## src/rtl/gps_signal_gen_if.sv

```systemverilog
// Control and sample-stream bundle for the synthetic GPS L1 C/A source.
// The master side drives the controls; the slave side is the generator itself.
interface gps_signal_gen_if;
    logic        start;
    logic        stop;
    logic [5:0]  prn;
    logic [9:0]  init_chip_delay;
    logic [15:0] doppler_omega;
    logic        nav_bit;

    logic        adc_clk;
    logic        i_sample;
    logic        q_sample;
    logic        busy;
    logic        code_epoch;
    logic        data_req;
    logic [12:0] sample_count;

    modport master (
        output start, stop, prn, init_chip_delay, doppler_omega, nav_bit,
        input  adc_clk, i_sample, q_sample, busy, code_epoch, data_req, sample_count
    );

    modport slave (
        input  start, stop, prn, init_chip_delay, doppler_omega, nav_bit,
        output adc_clk, i_sample, q_sample, busy, code_epoch, data_req, sample_count
    );
endinterface

```

## src/rtl/gps_signal_gen.sv

```systemverilog
// Synthetic GPS L1 C/A baseband source: 1-bit I/Q samples plus a divided sample clock,
// carrying a selected PRN, an initial code phase, carrier Doppler rotation and nav data.
module gps_signal_gen #(
    parameter int unsigned CLK_DIV        = 8,
    parameter int unsigned CODE_NCO_OMEGA = 131,
    parameter int unsigned BURST_LEN      = 4096,
    parameter int unsigned EPOCHS_PER_BIT = 20
) (
    input logic             clk,
    input logic             rst,
    gps_signal_gen_if.slave bus
);

    localparam int unsigned DIV_W   = $clog2(CLK_DIV);
    localparam int unsigned EPOCH_W = $clog2(EPOCHS_PER_BIT + 1);
    localparam logic [DIV_W-1:0]   DIV_HALF  = DIV_W'(CLK_DIV / 2);
    localparam logic [DIV_W-1:0]   DIV_LAST  = DIV_W'(CLK_DIV - 1);
    localparam logic [EPOCH_W-1:0] EPOCH_MAX = EPOCH_W'(EPOCHS_PER_BIT);
    localparam logic [9:0]         LAST_CHIP = 10'd1022;

    typedef enum logic [1:0] {StIdle, StLoad, StRun} state_e;

    // G2 phase-select taps per PRN, returned as a one-hot-pair mask; invalid PRNs give 0.
    function automatic logic [10:1] tap_mask(input logic [5:0] p);
        logic [7:0]  t;
        logic [10:1] m;
        case (p)
            6'd1:    t = {4'd2, 4'd6};
            6'd2:    t = {4'd3, 4'd7};
            6'd3:    t = {4'd4, 4'd8};
            6'd4:    t = {4'd5, 4'd9};
            6'd5:    t = {4'd1, 4'd9};
            6'd6:    t = {4'd2, 4'd10};
            6'd7:    t = {4'd1, 4'd8};
            6'd8:    t = {4'd2, 4'd9};
            6'd9:    t = {4'd3, 4'd10};
            6'd10:   t = {4'd2, 4'd3};
            6'd11:   t = {4'd3, 4'd4};
            6'd12:   t = {4'd5, 4'd6};
            6'd13:   t = {4'd6, 4'd7};
            6'd14:   t = {4'd7, 4'd8};
            6'd15:   t = {4'd8, 4'd9};
            6'd16:   t = {4'd9, 4'd10};
            6'd17:   t = {4'd1, 4'd4};
            6'd18:   t = {4'd2, 4'd5};
            6'd19:   t = {4'd3, 4'd6};
            6'd20:   t = {4'd4, 4'd7};
            6'd21:   t = {4'd5, 4'd8};
            6'd22:   t = {4'd6, 4'd9};
            6'd23:   t = {4'd1, 4'd3};
            6'd24:   t = {4'd4, 4'd6};
            6'd25:   t = {4'd5, 4'd7};
            6'd26:   t = {4'd6, 4'd8};
            6'd27:   t = {4'd7, 4'd9};
            6'd28:   t = {4'd8, 4'd10};
            6'd29:   t = {4'd1, 4'd6};
            6'd30:   t = {4'd2, 4'd7};
            6'd31:   t = {4'd3, 4'd8};
            6'd32:   t = {4'd4, 4'd9};
            default: t = 8'd0;
        endcase
        for (int k = 1; k <= 10; k++) begin
            m[k] = (4'(k) == t[7:4]) || (4'(k) == t[3:0]);
        end
        return m;
    endfunction

    state_e             state_q;
    logic [10:1]        g1_q;
    logic [10:1]        g2_q;
    logic [10:1]        tap_mask_q;
    logic [8:0]         code_nco_q;
    logic [15:0]        phase_q;
    logic [9:0]         chip_cnt_q;
    logic [9:0]         load_rem_q;
    logic [EPOCH_W-1:0] epoch_cnt_q;
    logic [DIV_W-1:0]   div_q;
    logic               data_q;
    logic               adc_clk_q;
    logic               i_q;
    logic               q_q;
    logic               busy_q;
    logic               code_epoch_q;
    logic               data_req_q;
    logic [12:0]        sample_count_q;

    logic [9:0]         nco_sum;
    logic               carry;
    logic               chip;
    logic               cos_bit;
    logic               sin_bit;
    logic               tick;
    logic               burst_end;
    logic [10:1]        g1_next;
    logic [10:1]        g2_next;
    logic [12:0]        sc_inc;
    logic [EPOCH_W-1:0] epoch_inc;
    logic [9:0]         delay_sat;

    always_comb begin
        nco_sum   = {1'b0, code_nco_q} + 10'(CODE_NCO_OMEGA);
        carry     = nco_sum[9];
        chip      = (|tap_mask_q) & (g1_q[10] ^ (^(g2_q & tap_mask_q)));
        cos_bit   = phase_q[15] ^ phase_q[14];
        sin_bit   = phase_q[15];
        tick      = (state_q == StRun) && (div_q == DIV_HALF);
        sc_inc    = sample_count_q + 13'd1;
        burst_end = (BURST_LEN != 0) && (sc_inc == 13'(BURST_LEN));
        epoch_inc = epoch_cnt_q + EPOCH_W'(1);
        g1_next   = {g1_q[9:1], g1_q[3] ^ g1_q[10]};
        g2_next   = {g2_q[9:1], g2_q[2] ^ g2_q[3] ^ g2_q[6] ^ g2_q[8] ^ g2_q[9] ^ g2_q[10]};
        delay_sat = (bus.init_chip_delay > LAST_CHIP) ? LAST_CHIP : bus.init_chip_delay;
    end

    always_ff @(posedge clk or negedge rst) begin
        if (!rst) begin
            state_q        <= StIdle;
            g1_q           <= '1;
            g2_q           <= '1;
            tap_mask_q     <= '0;
            code_nco_q     <= '0;
            phase_q        <= '0;
            chip_cnt_q     <= '0;
            load_rem_q     <= '0;
            epoch_cnt_q    <= '0;
            div_q          <= '0;
            data_q         <= 1'b0;
            adc_clk_q      <= 1'b0;
            i_q            <= 1'b0;
            q_q            <= 1'b0;
            busy_q         <= 1'b0;
            code_epoch_q   <= 1'b0;
            data_req_q     <= 1'b0;
            sample_count_q <= '0;
        end else begin
            code_epoch_q <= 1'b0;
            data_req_q   <= 1'b0;
            case (state_q)
                StIdle: begin
                    adc_clk_q <= 1'b0;
                    busy_q    <= 1'b0;
                    if (bus.start) begin
                        g1_q           <= '1;
                        g2_q           <= '1;
                        tap_mask_q     <= tap_mask(bus.prn);
                        code_nco_q     <= '0;
                        phase_q        <= '0;
                        chip_cnt_q     <= '0;
                        epoch_cnt_q    <= '0;
                        div_q          <= '0;
                        sample_count_q <= '0;
                        load_rem_q     <= delay_sat;
                        data_q         <= bus.nav_bit;
                        busy_q         <= 1'b1;
                        state_q        <= StLoad;
                    end
                end
                StLoad: begin
                    if (bus.stop) begin
                        state_q   <= StIdle;
                        busy_q    <= 1'b0;
                        adc_clk_q <= 1'b0;
                    end else begin
                        if (load_rem_q != 10'd0) begin
                            g1_q       <= g1_next;
                            g2_q       <= g2_next;
                            chip_cnt_q <= chip_cnt_q + 10'd1;
                            load_rem_q <= load_rem_q - 10'd1;
                        end
                        // Last advance and the RUN transition share a clk; delay 0 still costs one.
                        if (load_rem_q <= 10'd1) begin
                            state_q <= StRun;
                            div_q   <= '0;
                        end
                    end
                end
                StRun: begin
                    if (bus.stop) begin
                        state_q   <= StIdle;
                        busy_q    <= 1'b0;
                        adc_clk_q <= 1'b0;
                    end else begin
                        div_q     <= (div_q == DIV_LAST) ? '0 : div_q + DIV_W'(1);
                        adc_clk_q <= (div_q < DIV_HALF);
                        if (tick) begin
                            i_q            <= chip ^ data_q ^ cos_bit;
                            q_q            <= chip ^ data_q ^ sin_bit;
                            phase_q        <= phase_q + bus.doppler_omega;
                            code_nco_q     <= nco_sum[8:0];
                            sample_count_q <= sc_inc;
                            if (carry) begin
                                g1_q <= g1_next;
                                g2_q <= g2_next;
                                if (chip_cnt_q == LAST_CHIP) begin
                                    chip_cnt_q   <= '0;
                                    code_epoch_q <= 1'b1;
                                    if (epoch_inc == EPOCH_MAX) begin
                                        epoch_cnt_q <= '0;
                                        data_q      <= bus.nav_bit;
                                        data_req_q  <= 1'b1;
                                    end else begin
                                        epoch_cnt_q <= epoch_inc;
                                    end
                                end else begin
                                    chip_cnt_q <= chip_cnt_q + 10'd1;
                                end
                            end
                            if (burst_end) begin
                                state_q   <= StIdle;
                                busy_q    <= 1'b0;
                                adc_clk_q <= 1'b0;
                            end
                        end
                    end
                end
                default: state_q <= StIdle;
            endcase
        end
    end

    assign bus.adc_clk      = adc_clk_q;
    assign bus.i_sample     = i_q;
    assign bus.q_sample     = q_q;
    assign bus.busy         = busy_q;
    assign bus.code_epoch   = code_epoch_q;
    assign bus.data_req     = data_req_q;
    assign bus.sample_count = sample_count_q;

endmodule
```

## src/flat_wrapper.sv

```systemverilog
// flat-port wrapper written by rule: the top's interface ports become plain ports
module gps_signal_gen_flat 
#(
    parameter int unsigned CLK_DIV        = 8,
    parameter int unsigned CODE_NCO_OMEGA = 131,
    parameter int unsigned BURST_LEN      = 4096,
    parameter int unsigned EPOCHS_PER_BIT = 20
)
  (clk, rst, bus_start, bus_stop, bus_prn, bus_init_chip_delay, bus_doppler_omega, bus_nav_bit, bus_adc_clk, bus_i_sample, bus_q_sample, bus_busy, bus_code_epoch, bus_data_req, bus_sample_count);
  gps_signal_gen_if bus_i ();
  input logic clk;
  input logic rst;
  input wire logic [$bits(bus_i.start)-1:0] bus_start;
  input wire logic [$bits(bus_i.stop)-1:0] bus_stop;
  input wire logic [$bits(bus_i.prn)-1:0] bus_prn;
  input wire logic [$bits(bus_i.init_chip_delay)-1:0] bus_init_chip_delay;
  input wire logic [$bits(bus_i.doppler_omega)-1:0] bus_doppler_omega;
  input wire logic [$bits(bus_i.nav_bit)-1:0] bus_nav_bit;
  output wire logic [$bits(bus_i.adc_clk)-1:0] bus_adc_clk;
  output wire logic [$bits(bus_i.i_sample)-1:0] bus_i_sample;
  output wire logic [$bits(bus_i.q_sample)-1:0] bus_q_sample;
  output wire logic [$bits(bus_i.busy)-1:0] bus_busy;
  output wire logic [$bits(bus_i.code_epoch)-1:0] bus_code_epoch;
  output wire logic [$bits(bus_i.data_req)-1:0] bus_data_req;
  output wire logic [$bits(bus_i.sample_count)-1:0] bus_sample_count;
  assign bus_i.start = bus_start;
  assign bus_i.stop = bus_stop;
  assign bus_i.prn = bus_prn;
  assign bus_i.init_chip_delay = bus_init_chip_delay;
  assign bus_i.doppler_omega = bus_doppler_omega;
  assign bus_i.nav_bit = bus_nav_bit;
  assign bus_adc_clk = bus_i.adc_clk;
  assign bus_i_sample = bus_i.i_sample;
  assign bus_q_sample = bus_i.q_sample;
  assign bus_busy = bus_i.busy;
  assign bus_code_epoch = bus_i.code_epoch;
  assign bus_data_req = bus_i.data_req;
  assign bus_sample_count = bus_i.sample_count;
  gps_signal_gen #(.CLK_DIV(CLK_DIV), .CODE_NCO_OMEGA(CODE_NCO_OMEGA), .BURST_LEN(BURST_LEN), .EPOCHS_PER_BIT(EPOCHS_PER_BIT)) u_core (.clk(clk), .rst(rst), .bus(bus_i));
endmodule
```

## config.mk

```make
export PLATFORM = asap7
export DESIGN_NAME = gps_signal_gen_flat
export DESIGN_NICKNAME = d
export VERILOG_FILES = /design/src/rtl/gps_signal_gen_if.sv /design/src/rtl/gps_signal_gen.sv /design/src/flat_wrapper.sv
export SDC_FILE = /design/constraint.sdc
export NUM_CORES = 1
export LEC_CHECK = 0
export BUFFER_PORTS_ARGS = -buffer_cell BUFx2_ASAP7_75t_R
export CAP_MARGIN = 20
export CORE_MARGIN = 2
export CORE_UTILIZATION = 60
export CORNER = TC
export DETAILED_ROUTE_END_ITERATION = 12
export GPL_ROUTABILITY_DRIVEN = 0
export PLACE_DENSITY = 0.8
export SYNTH_ARGS = -nofsm -noshare
export SYNTH_HDL_FRONTEND = slang
export SYNTH_SLANG_ARGS = --single-unit
export TNS_END_PERCENT = 1
```

## constraint.sdc

```tcl
# times in ps, capacitances in fF
create_clock -name clk -period 698 [get_ports clk]
set_input_delay 139.6 -clock clk [delete_from_list [all_inputs] [get_ports clk]]
set_output_delay 139.6 -clock clk [all_outputs]
set_load 0.5 [all_outputs]
```

# Word-level counts from Yosys, hierarchy flattened
# Memory sizes are Yosys's and may differ from the RTL's.
# Index checks and enable logic that the tools add are counted.
# op_classes
add_sub_neg	7
order_cmp	3
eq_ne	40
mux	88
n_bitwise	14
reduce_logical	29
# op_table
operator	n
10-bit two-way mux	22
10-bit case mux with 3 select lines	3
16-bit two-way mux	3
13-bit two-way mux	3
3-bit by 4-bit == test with 1-bit output, first input constant	8
16-bit case mux with 2 select lines	1
5-bit two-way mux	6
9-bit two-way mux	3
13-bit case mux with 2 select lines	1
1-bit two-way mux	25
4-bit == test, first input constant	6
10-bit case mux with 2 select lines	1
9-bit case mux with 2 select lines	1
16-bit adder	1
2-bit by 4-bit == test with 1-bit output, first input constant	4
8-bit two-way mux	2
4-bit AND reduction	4
3-bit two-way mux	5
7-bit AND reduction	2
13-bit by 1-bit adder with 13-bit output, second input constant	1
13-bit == test, second input constant	1
2-bit two-way mux	6
2-bit inequality test, second input constant	6
1-bit bitwise XOR	11
36 further kinds	55
# totals
reg_bits	105
mem_bits_ro	512
inputBits	37
out_inout_bits	19
memories	1
# memory_table
name	words	word_bits	read_ports	rd_ports_with_merged_regs	write_ports	line	source
(no name shown)	64	8	1	0	0	gps_signal_gen.sv:27	case (p)

# Logic depth before layout (Yosys ltp)
# Gate-level depths: netlist of run 1.
# logic_depth
word_depth	9
mapped_depth	12

# Worst setup path before layout of run 1
# OpenSTA, ideal clock, no wires.
# synth_path
path_kind	input port to flip-flop
startpoint	input bus_doppler_omega[0]
endpoint	register u_core.phase_q[14]
setup_time_ps	8.7
t_arrival_ps	449.3
required_time_ps	689.3
slack_ps	240.0
stages	11
n_path_buf	0
path_cell_list	AND2x2 -> FAx1 -> INVx1 -> MAJx2 -> OA211x2 -> OA22x2 -> AO221x1 -> AO21x1 -> AND5x1 -> OR3x1 -> AO32x1
# synth_between
elab_chain_cells	4
# synth_rtl
element	line	source
from (decl)	flat_wrapper.sv:17	input wire logic [$bits(bus_i.doppler_omega)-1:0] bus_doppler_omega;
16-bit adder	gps_signal_gen.sv:188	phase_q <= phase_q + bus.doppler_omega;
16-bit two-way mux	gps_signal_gen.sv:185	if (tick) begin
16-bit two-way mux	gps_signal_gen.sv:178	if (bus.stop) begin
16-bit case mux with 2 select lines	gps_signal_gen.sv:138	case (state_q)
to (signal assigned)	gps_signal_gen.sv:188	
to (decl)	gps_signal_gen.sv:73	logic [15:0] phase_q;
# Every way passes these cells. The select of a mux whose other input is x is not followed.
# A chain may end at the register's enable or synchronous reset.

# Final worst setup path of run 1
# layout_path
startpoint	register u_core.code_nco_q[0]
endpoint	register u_core.epoch_cnt_q[4]
# layout_between
elab_chain_cells	3
# layout_rtl
element	line	source
from (decl)	gps_signal_gen.sv:72	logic [8:0] code_nco_q;
from (signal assigned)	gps_signal_gen.sv:189	code_nco_q <= nco_sum[8:0];
9-bit by 8-bit adder with 10-bit output	gps_signal_gen.sv:101	nco_sum = {1'b0, code_nco_q} + 10'(CODE_NCO_OMEGA);
2-bit by 1-bit inequality test with 1-bit output (no line)	-	
6-bit AND reduction (no line)	-	
to (signal assigned)	gps_signal_gen.sv:202	epoch_cnt_q <= epoch_inc;
to (decl)	gps_signal_gen.sv:76	logic [EPOCH_W-1:0] epoch_cnt_q;
# Every way passes these cells.

==> impl_metrics.csv, run 1 <==
group,metric,value,unit
sta,fin_hold_ws,55.81,ps
min_path,hold_class,"register to register",
synth,synth_top_cell_by_area,"DFFASRHQNx1",
synth,synthCells,733,
worst_setup_path,reg2reg_slack,253,ps
pwr,powerDensity,4296,nW/um^2
sta,maxSlewViolCount,0,
sta,fin_setup_tns,0,ps
sta,tightest_slew,190.8,ps
worst_setup_path,critPathLaunch,"u_core.code_nco_q[0]",
route,vias_per_cell,7.453,
floorplanning,core-area,163.8,sq um
route,num_vias,7252,
global_route,use_m4,1.660,%
synth,ys_ff_latch,105,
finish,syn_to_final_growth,10.92,%
clocking,clkTransAtPathRegs,31,ps
synth,synthAdderAreaFrac,1.240,%
clocking,cts_resized,0,
sta,finalHoldViolCount,0,
global_route,m2_usage,17.29,%
place,hpwl,1.403,mm
global_route,grt.overflow.total,0,
worst_setup_path,cp-endpoint,"u_core.epoch_cnt_q[4]",
place,io_buffers,55,
route,ant_nets,0,
clocking,clk_latency,69,ps
clocking,holdBufCountCts,0,
synth,postSynthAreaPerCell,0.1379,sq um
place,pre_cts_ws,201.2,ps
synth,yosysWarnings,1,
floorplanning,rows,47,
worst_setup_path,cp.arrival,498,ps
finish,regArea,39.80,sq um
sta,finClkSkew,5.703,ps
route,wirelength,1.879,mm
synth,seq_area_frac_synth,39.37,%
sta,max_freq,2245,MHz
global_route,grt_max_degree,44,
finish,multi_input_area,55.51,sq um
route,drc_errors,0,
sta,rsz0062_at_grt,"false",
floorplanning,start_util,61.73,%
synth,synth_comb_area_leader,"compound AO/OA/AOI/OAI gates",
worst_setup_path,r2r-end,"u_core.epoch_cnt_q[4]",
synth,netlist_top_cells_area,"DFFASRHQNx1 39%, XNOR2x2 7.0%, AO21x1 5.9%, AND3x1 5.5%, AOI21x1 3.6%",
clocking,cts-root-buf,"BUFx4",
clocking,cts_max_path_buffers,2,
sta,worst_slack,252.6,ps
synth,syn_area,101.1,sq um
floorplanning,die_width,16.98,microns
synth,yosys.area.top_type_share,39.37,%
pwr,power,0.4818,mW
finish,drive_gt1_share,26.73,%
clocking,cts_setup_buffers,0,
finish,n_antenna_cell,0,
synth,synth_ff_type,"DFFASRHQNx1",
clocking,numCtsBuffers,9,
clocking,cts_tree,"done",
route,first_pass_iters,4,
global_route,grt.total_usage,7.897,%
route,drt_iter0_markers,209,
run,max_cap_viol_count,0,
clocking,h-tree-depth,3,
worst_setup_path,rr_worst_depth,9,
sta,fin_crit,445.4,ps
synth,synth_simple_gate_area_share,22.01,%
route,wl_per_cell,1.931,microns
finish,fillers,842,
global_route,grtUsagem3,17.06,%
synth,synth_compound_area_share,23.41,%
sta,slew_headroom,40.37,%
worst_setup_path,start_kind,"register",
floorplanning,io_pins,56,
worst_setup_path,cp.required,750,ps
clocking,cts_sinks,105,
worst_setup_path,crit_type,"register to register",
worst_setup_path,crit_fanout,13,
outcome,outcome,"finished clean",
synth,yosys.area_share.xor_xnor,8.249,%
floorplanning,die_height,16.98,microns
min_path,min-delay-start,"u_core.g1_q[2]",
pwr,power_leakage,79.66,nW
sta,setup_viol,0,
finish,final_cell_mix,"105 x DFFASRHQNx1, 105 x TIEHIx1, 73 x INVx1",
pwr,irDropWorstVdd,1.683,mV
finish,finalNetCount,912,
global_route,grt_pass1_wl,3.081,mm
synth,ys_async_sr_fraction,100.0,%
sta,finalCritPeriodShare,63.81,%
synth,ys_types,38,
worst_setup_path,reg2reg_from,"u_core.code_nco_q[0]",
global_route,grt_pass1_vias,6622,
worst_setup_path,endpoint_kind,"register",
floorplanning,dieArea,288.3,sq um
global_route,grt-busiest-layer,"M2",
## Yosys cell counts (28+ instances only)
cell type	instances
AOI21x1	31
OA21x2	30
NAND2x1	41
AND3x1	64
DFFASRHQNx1	105
OAI21x1	29
INVx1	73
BUFx2	33
XNOR2x2	44
OR3x1	35
AO21x1	68
AND2x2	28
## final cells by class
| cell class | instances | area share [%] |
|---|---|---|
| Timing Repair Buffer | 60 | 4.083 |
| Sequential cell | 105 | 35.50 |
| Tap cell | 94 | 2.444 |
| Tie cell | 105 | 4.096 |
| Multi-Input combinational cell | 520 | 49.50 |
| Clock inverter | 6 | 0.5591 |
| Clock buffer | 10 | 0.9752 |
| Inverter | 73 | 2.847 |
## state kept, by name, indices dropped and copies added, names as in the netlist, 2 cells and up
signal                   cells
u_core.epoch_cnt_q           5
u_core.chip_cnt_q           10
u_core.load_rem_q           10
u_core.code_nco_q            9
u_core.state_q               2
u_core.g2_q                 10
u_core.g1_q                 10
u_core.div_q                 3
u_core.bus.sample_count     13
u_core.tap_mask_q           10
u_core.phase_q              16
## power by group
part | switching, mW | total, mW | internal, mW | leakage, nW
sequential | 0.0321 | 0.195 | 0.163 | 16.8
combinational | 0.0928 | 0.189 | 0.0957 | 60.7
clock | 0.0642 | 0.0980 | 0.0338 | 2.11
total | 0.189 | 0.482 | 0.292 | 79.7
## kinds of logic after synthesis
group           Yosys count
other cells               1
fa+ha+maj                 9
buf+inv                 107
flops                   105
simple gates            245
xor+xnor                 52
compound gates          214
## through the flow
| step | util, % | cells | cell area (sq um) |
|---|---|---|---|
| floorplan | - | 837 | 105.6 |
| global placement | 67.29 | 956 | 110.2 |
| detailed placement | 67.29 | 956 | 110.2 |
| CTS | 68.34 | 972 | 111.9 |
| global route | 68.47 | 973 | 112.1 |
| finish | 68.47 | 973 | 112.1 |
## per-layer routing
| metal | up-vias | wire length [microns] |
|---|---|---|
| M2 | 4004 | 636 |
| M1 | 2733 | - |
| M4 | 61 | 170 |
| M7 | - | 0 |
| M3 | 454 | 1009 |
| M6 | 0 | 0 |
| M5 | 0 | 63 |
## how the worst min path moves through the flow
stage,to,depth (start not counted),slack (ps)
2_1_floorplan,u_core.g1_q[1],1,55
3_3_place_gp,u_core.g1_q[1],1,57
3_5_place_dp,u_core.g1_q[7],1,57
4_1_cts,u_core.g1_q[2],1,56
5_1_grt,u_core.g1_q[4],1,58
6_report,u_core.g1_q[2],1,56
## worst max-delay path, stage by stage (launching register included)
cell and delay [ps]:
DFFASRHQNx1 79, AO21x1 38, OR3x1 42, OR3x2 47
AO21x1 28, OR3x1 30, AO21x1 50, OR5x1 61
XNOR2x2 32, AND2x2 19
No activity file was read; power rests on OpenSTA's default activity.
==> run 2, diff against run 1 <==
clock period = 430 ps   (was 698 ps; I/O delays follow)
==> run 2 against run 1 <==
Against the previous run: register-to-register slack got worse by 230 ps; flip-flop and latch count stayed put; sequential power is 63% higher; final cell count grew 1.4%; utilization increased by 0.72 points; worst setup slack got worse by 230 ps; critical path type unchanged; critical endpoint is now u_core.chip_cnt_q[2].
==> impl_metrics.csv, run 2 (synthesis gave the netlist of run 1 again) <==
group,metric,value,unit
route,m4_length,162,microns
place,placedCellCount,970,
outcome,outcome,"finished clean",
pwr,power,0.7806,mW
run,max_cap_viol_count,0,
clocking,cts_sinks,105,
clocking,clk_latency,69,ps
sta,max_freq,2430,MHz
route,wl_per_cell,1.981,microns
min_path,hold_class,"input port to asynchronous set/reset pin",
sta,slew_headroom,36.25,%
route,wl_m2,671,microns
finish,n_antenna_cell,0,
finish,drive_gt1_share,28.00,%
place,io_buffers,55,
clocking,h-tree-depth,3,
sta,worst_slack,18.53,ps
floorplanning,dieArea,288.3,sq um
finish,regArea,39.80,sq um
sta,maxSlewViolCount,0,
route,first_pass_iters,3,
floorplanning,io_pins,56,
route,drc_errors,0,
sta,rsz0062_at_grt,"false",
floorplanning,core-area,163.8,sq um
worst_setup_path,cp.required,483,ps
clocking,clkTransAtPathRegs,33,ps
global_route,grt_pass1_vias,6929,
finish,multi_input_area,55.52,sq um
clocking,cts_tree,"done",
route,drt_iter0_markers,160,
floorplanning,start_util,61.73,%
finish,fillers,854,
route,wirelength,1.955,mm
route,routed.top_layer,"M5",
pwr,power_leakage,81.11,nW
sta,finClkSkew,5.334,ps
worst_setup_path,crit_type,"register to register",
floorplanning,rows,47,
route,wl_m3,1.053,mm
clocking,numCtsBuffers,9,
pwr,powerDensity,6889,nW/um^2
place,hpwl,1.484,mm
global_route,grt.overflow.total,0,
route,num_vias,7378,
worst_setup_path,cp.arrival,464,ps
worst_setup_path,start_kind,"register",
pwr,irDropWorstVdd,2.918,mV
finish,finalNetCount,926,
sta,tightest_slew,204.0,ps
sta,finalCritPeriodShare,95.69,%
worst_setup_path,endpoint_kind,"register",
clocking,cts-root-buf,"BUFx4",
floorplanning,die_width,16.98,microns
finish,layoutNonFillerInstCount,987,
global_route,grt_pass1_wl,3.247,mm
floorplanning,die_height,16.98,microns
finish,syn_to_final_growth,12.09,%
finish,design_area,113.3,sq um
clocking,holdBufCountCts,0,
sta,finalHoldViolCount,0,
clocking,cts_max_path_buffers,2,
place,pre_cts_ws,-0.6104,ps
sta,fin_crit,411.5,ps
finish,final_cell_mix,"105 x DFFASRHQNx1, 105 x TIEHIx1, 73 x INVx1",
route,ant_nets,0,
worst_setup_path,crit_fanout,9,
finish,largest_reg_flops,16,
route,vias_per_cell,7.475,
global_route,grt.total_usage,8.321,%
finish,regMostFlops,"u_core.phase_q",
place,placed_area,111.4,sq um
global_route,grt_max_degree,50,
sta,setup_viol,0,
-- run 2: cell count changes in the layout (fill, tap and decap cells not counted) --
cell | previous run | this run
BUFx10 | 1 | 0
BUFx3 | 5 | 20
BUFx8 | 1 | 0
CKINVDCx5p33 | 0 | 1
INVx3 | 0 | 3
INVx4 | 1 | 0
INVx5 | 3 | 2
INVx6 | 2 | 1
OR3x1 | 35 | 34
OR3x2 | 2 | 3
-- run 2: through the flow --
stage / hold slack, ps / utilization, % / TNS, ps
after floorplan: 55.22 / - / 0
after global placement: 56.93 / 68.04 / 0
after detailed placement: 57.88 / 68.04 / -0.6104
after CTS: 34.34 / 69.13 / 0
after global routing: 31.42 / 69.19 / 0
final: 29.68 / 69.19 / 0
-- run 2: repair_timing --
action                                  CTS  global route
setup buffers                             0             1
resized for setup                         0             1
hold endpoints to repair                  0             0
endpoints found under the setup margin    0             2
-- run 2: power by group --
group | total (mW) | internal (mW) | switching (mW) | leakage (nW)
clock | 0.152 | 0.0474 | 0.105 | 1.86
combinational | 0.311 | 0.159 | 0.152 | 62.4
sequential | 0.317 | 0.265 | 0.0525 | 16.8
-- run 2: worst max-delay path: stages (launching register included) --
cell and delay (ps):
DFFASRHQNx1 72, AO21x1 34, OR3x1 42, OR3x2 47, AO21x1 27, OA21x2 31
OR3x2 48, OR3x1 39, XOR2x2 36, AND2x2 19
-- run 2: final timing paths --
check / start / end / slack [ps] / cells past startpoint
worst max register to register: u_core.code_nco_q[1] / u_core.chip_cnt_q[2] / 19 / 9
min in group clk: bus_nav_bit / u_core.data_q / 36 / 2
worst min-delay path: rst / u_core.phase_q[10] / 30 / 1
worst max-delay path: u_core.code_nco_q[1] / u_core.chip_cnt_q[2] / 19 / 9
worst min register to register: u_core.g1_q[4] / u_core.g1_q[4] / 56 / 1
max in group asynchronous: rst / u_core.phase_q[13] / 277 / 2
-- run 2: routing by layer --
metal  global-route usage, %  vias to the layer above
M5                     2.462                        0
M3                     18.23                      453
M1                         -                     2761
M4                     1.289                       62
M6                         0                        0
M2                     18.16                     4102
M7                         0                        -
-- run 2: cell type report --
cell class / count / area share (%)
multi-input combinational: 520 / 49.00
tie: 105 / 4.053
clock buffer: 9 / 0.8106
clock inverter: 7 / 0.7591
inverter: 73 / 2.818
timing repair buffer: 74 / 5.018
tap: 94 / 2.419
sequential: 105 / 35.13
==> run 3, diff against run 2 <==
CORE_UTILIZATION = 35   (was 60)
GPL_TIMING_DRIVEN = 0   (was unset)
PLACE_DENSITY = 0.52   (was 0.8)
==> run 3 against run 2 <==
Against the previous run: clock power rose by 17%; via count fell by 3.5%; power rose by 4.4%; critical endpoint unchanged; fmax fell by 0.93%; combinational power rose by 4%; clock skew rose by 1.4 ps; critical path depth rose by 1; count of clock-buffer cells in the layout did not move; routed wire length rose by 7.6%.
==> impl_metrics.csv, run 3 (synthesis gave the netlist of run 1 again) <==
group,metric,value,unit
worst_setup_path,cp.arrival,469,ps
worst_setup_path,crit_type,"register to register",
worst_setup_path,crit_fanout,10,
floorplanning,die_height,21.00,microns
floorplanning,dieArea,440.8,sq um
sta,max_freq,2408,MHz
finish,fillers,1500,
sta,finalHoldViolCount,0,
clocking,cts_tree,"done",
finish,syn_to_final_growth,15.81,%
clocking,clk_latency,73,ps
outcome,outcome,"finished clean",
clocking,cts_sinks,105,
global_route,grt.overflow.total,0,
finish,largest_reg_flops,16,
clocking,h-tree-depth,3,
pwr,irDropWorstVdd,1.773,mV
route,first_pass_iters,4,
worst_setup_path,rr_worst_depth,10,
sta,maxSlewViolCount,0,
route,drc_errors,0,
global_route,grt_pass1_vias,6516,
global_route,grt_max_degree,35,
sta,finClkSkew,6.702,ps
floorplanning,start_util,35.73,%
pwr,powerDensity,6959,nW/um^2
finish,utilization,41.38,%
sta,slew_headroom,70.65,%
finish,regMostFlops,"u_core.phase_q",
worst_setup_path,endpoint_kind,"register",
worst_setup_path,reg2reg_from,"u_core.code_nco_q[1]",
route,ant_nets,0,
clocking,clkTransAtPathRegs,37,ps
pwr,seqPwrFrac,38.4,%
sta,setup_viol,0,
sta,fin_setup_tns,0,ps
finish,finalNetCount,943,
pwr,p_comb_share,39.7,%
finish,n_antenna_cell,0,
worst_setup_path,cp.required,484,ps
pwr,p_sw_share,40.56,%
floorplanning,core-area,282.9,sq um
sta,fin_crit,415.3,ps
floorplanning,die_width,21.00,microns
global_route,grt_pass1_wl,3.330,mm
finish,final_cell_mix,"105 x DFFASRHQNx1, 105 x TIEHIx1, 82 x BUFx2",
place,pre_cts_ws,-13.24,ps
pwr,clockPowerShare,21.9,%
route,wirelength,2.104,mm
sta,rsz0062_at_grt,"false",
finish,drive_gt1_share,29.23,%
place,io_buffers,50,
floorplanning,io_pins,56,
global_route,grt.total_usage,5.784,%
pwr,p_sw,0.3304,mW
sta,tightest_slew,93.91,ps
route,vias_per_cell,6.888,
place,placed_area,113.9,sq um
route,wl_per_cell,2.035,microns
sta,worst_slack,14.67,ps
worst_setup_path,r2r-end,"u_core.chip_cnt_q[2]",
finish,multi_input_area,55.51,sq um
worst_setup_path,start_kind,"register",
floorplanning,rows,62,
finish,regArea,39.80,sq um
clocking,cts-root-buf,"BUFx4",
sta,finalCritPeriodShare,96.59,%
worst_setup_path,critPathLaunch,"u_core.code_nco_q[1]",
run,max_cap_viol_count,0,
clocking,holdBufCountCts,0,
place,hpwl,1.592,mm
route,num_vias,7122,
clocking,cts_max_path_buffers,2,
pwr,power,0.8147,mW
pwr,power_leakage,84.21,nW
finish,design_area,117.1,sq um
min_path,hold_class,"input port to asynchronous set/reset pin",
pwr,internal_power,0.4842,mW
clocking,numCtsBuffers,9,
worst_setup_path,reg2reg_slack,15,ps
route,drt_iter0_markers,198,
==> run 3: cell count changes in the layout (fill, tap and decap cells not counted), sizes merged <==
cell     before  now
INV          79   75
CKINVDC       1    5
BUF          83  100
==> run 3: worst max path at each step <==
stage	to	slack, ps	cells after the start
5_1_grt	u_core.chip_cnt_q[2]	0.02	10
6_report	u_core.chip_cnt_q[2]	15	10
3_3_place_gp	u_core.phase_q[14]	-14	12
3_5_place_dp	u_core.phase_q[14]	-13	12
2_1_floorplan	u_core.phase_q[14]	26	11
4_1_cts	u_core.chip_cnt_q[2]	7	10
==> run 3: repair_timing <==
item	4_1_cts	5_1_grt
setup endpoints to repair	1	2
pin swaps	0	1
gates resized for setup	0	0
setup buffers	1	3
cloned	0	0
==> run 3: per-layer routing <==
metal	global-route usage, %	wire length, microns	up-vias
M1	-	-	2795
M2	13.62	891	4055
M3	11.79	1053	224
M4	1.237	101	48
M5	1.418	57	0
M6	0	0	0
M7	0	0	-
==> run 3: cell type report <==
class / instances / share of cell area [%]
inverter: 73 / 2.727
multi-input combinational: 520 / 47.41
clock inverter: 7 / 1.644
tie: 105 / 3.923
buffer: 34 / 2.179
timing repair buffer: 57 / 4.247
tap: 124 / 3.088
clock buffer: 9 / 0.7846
sequential: 105 / 34.00
==> run 3: critical path, stage by stage, from the launching register on <==
cell	delay, ps
DFFASRHQNx1	73
AO21x1	33
OR3x1	41
OR3x2	47
AO21x1	27
OA21x2	31
OR3x1	32
BUFx6f	23
OR3x1	35
XOR2x2	36
AND2x2	19
==> run 3: stage by stage <==
| stage | std cells | hold WS [ps] |
|---|---|---|
| CTS | 1031 | 12.55 |
| global placement | 1011 | 56.57 |
| detailed placement | 1014 | 57.40 |
| finish | 1034 | 13.12 |
| floorplan | 837 | 55.22 |
| global route | 1034 | 10.70 |
==> run 3: power by group through the flow <==
stage | registers (mW) | clock network (mW) | logic [mW]
2_1_floorplan | 0.314 | 0 | 0.274
3_5_place_dp | 0.321 | 0 | 0.323
5_1_grt | 0.317 | 0.191 | 0.341
3_3_place_gp | 0.322 | 0 | 0.319
4_1_cts | 0.313 | 0.183 | 0.324
6_report | 0.313 | 0.178 | 0.324
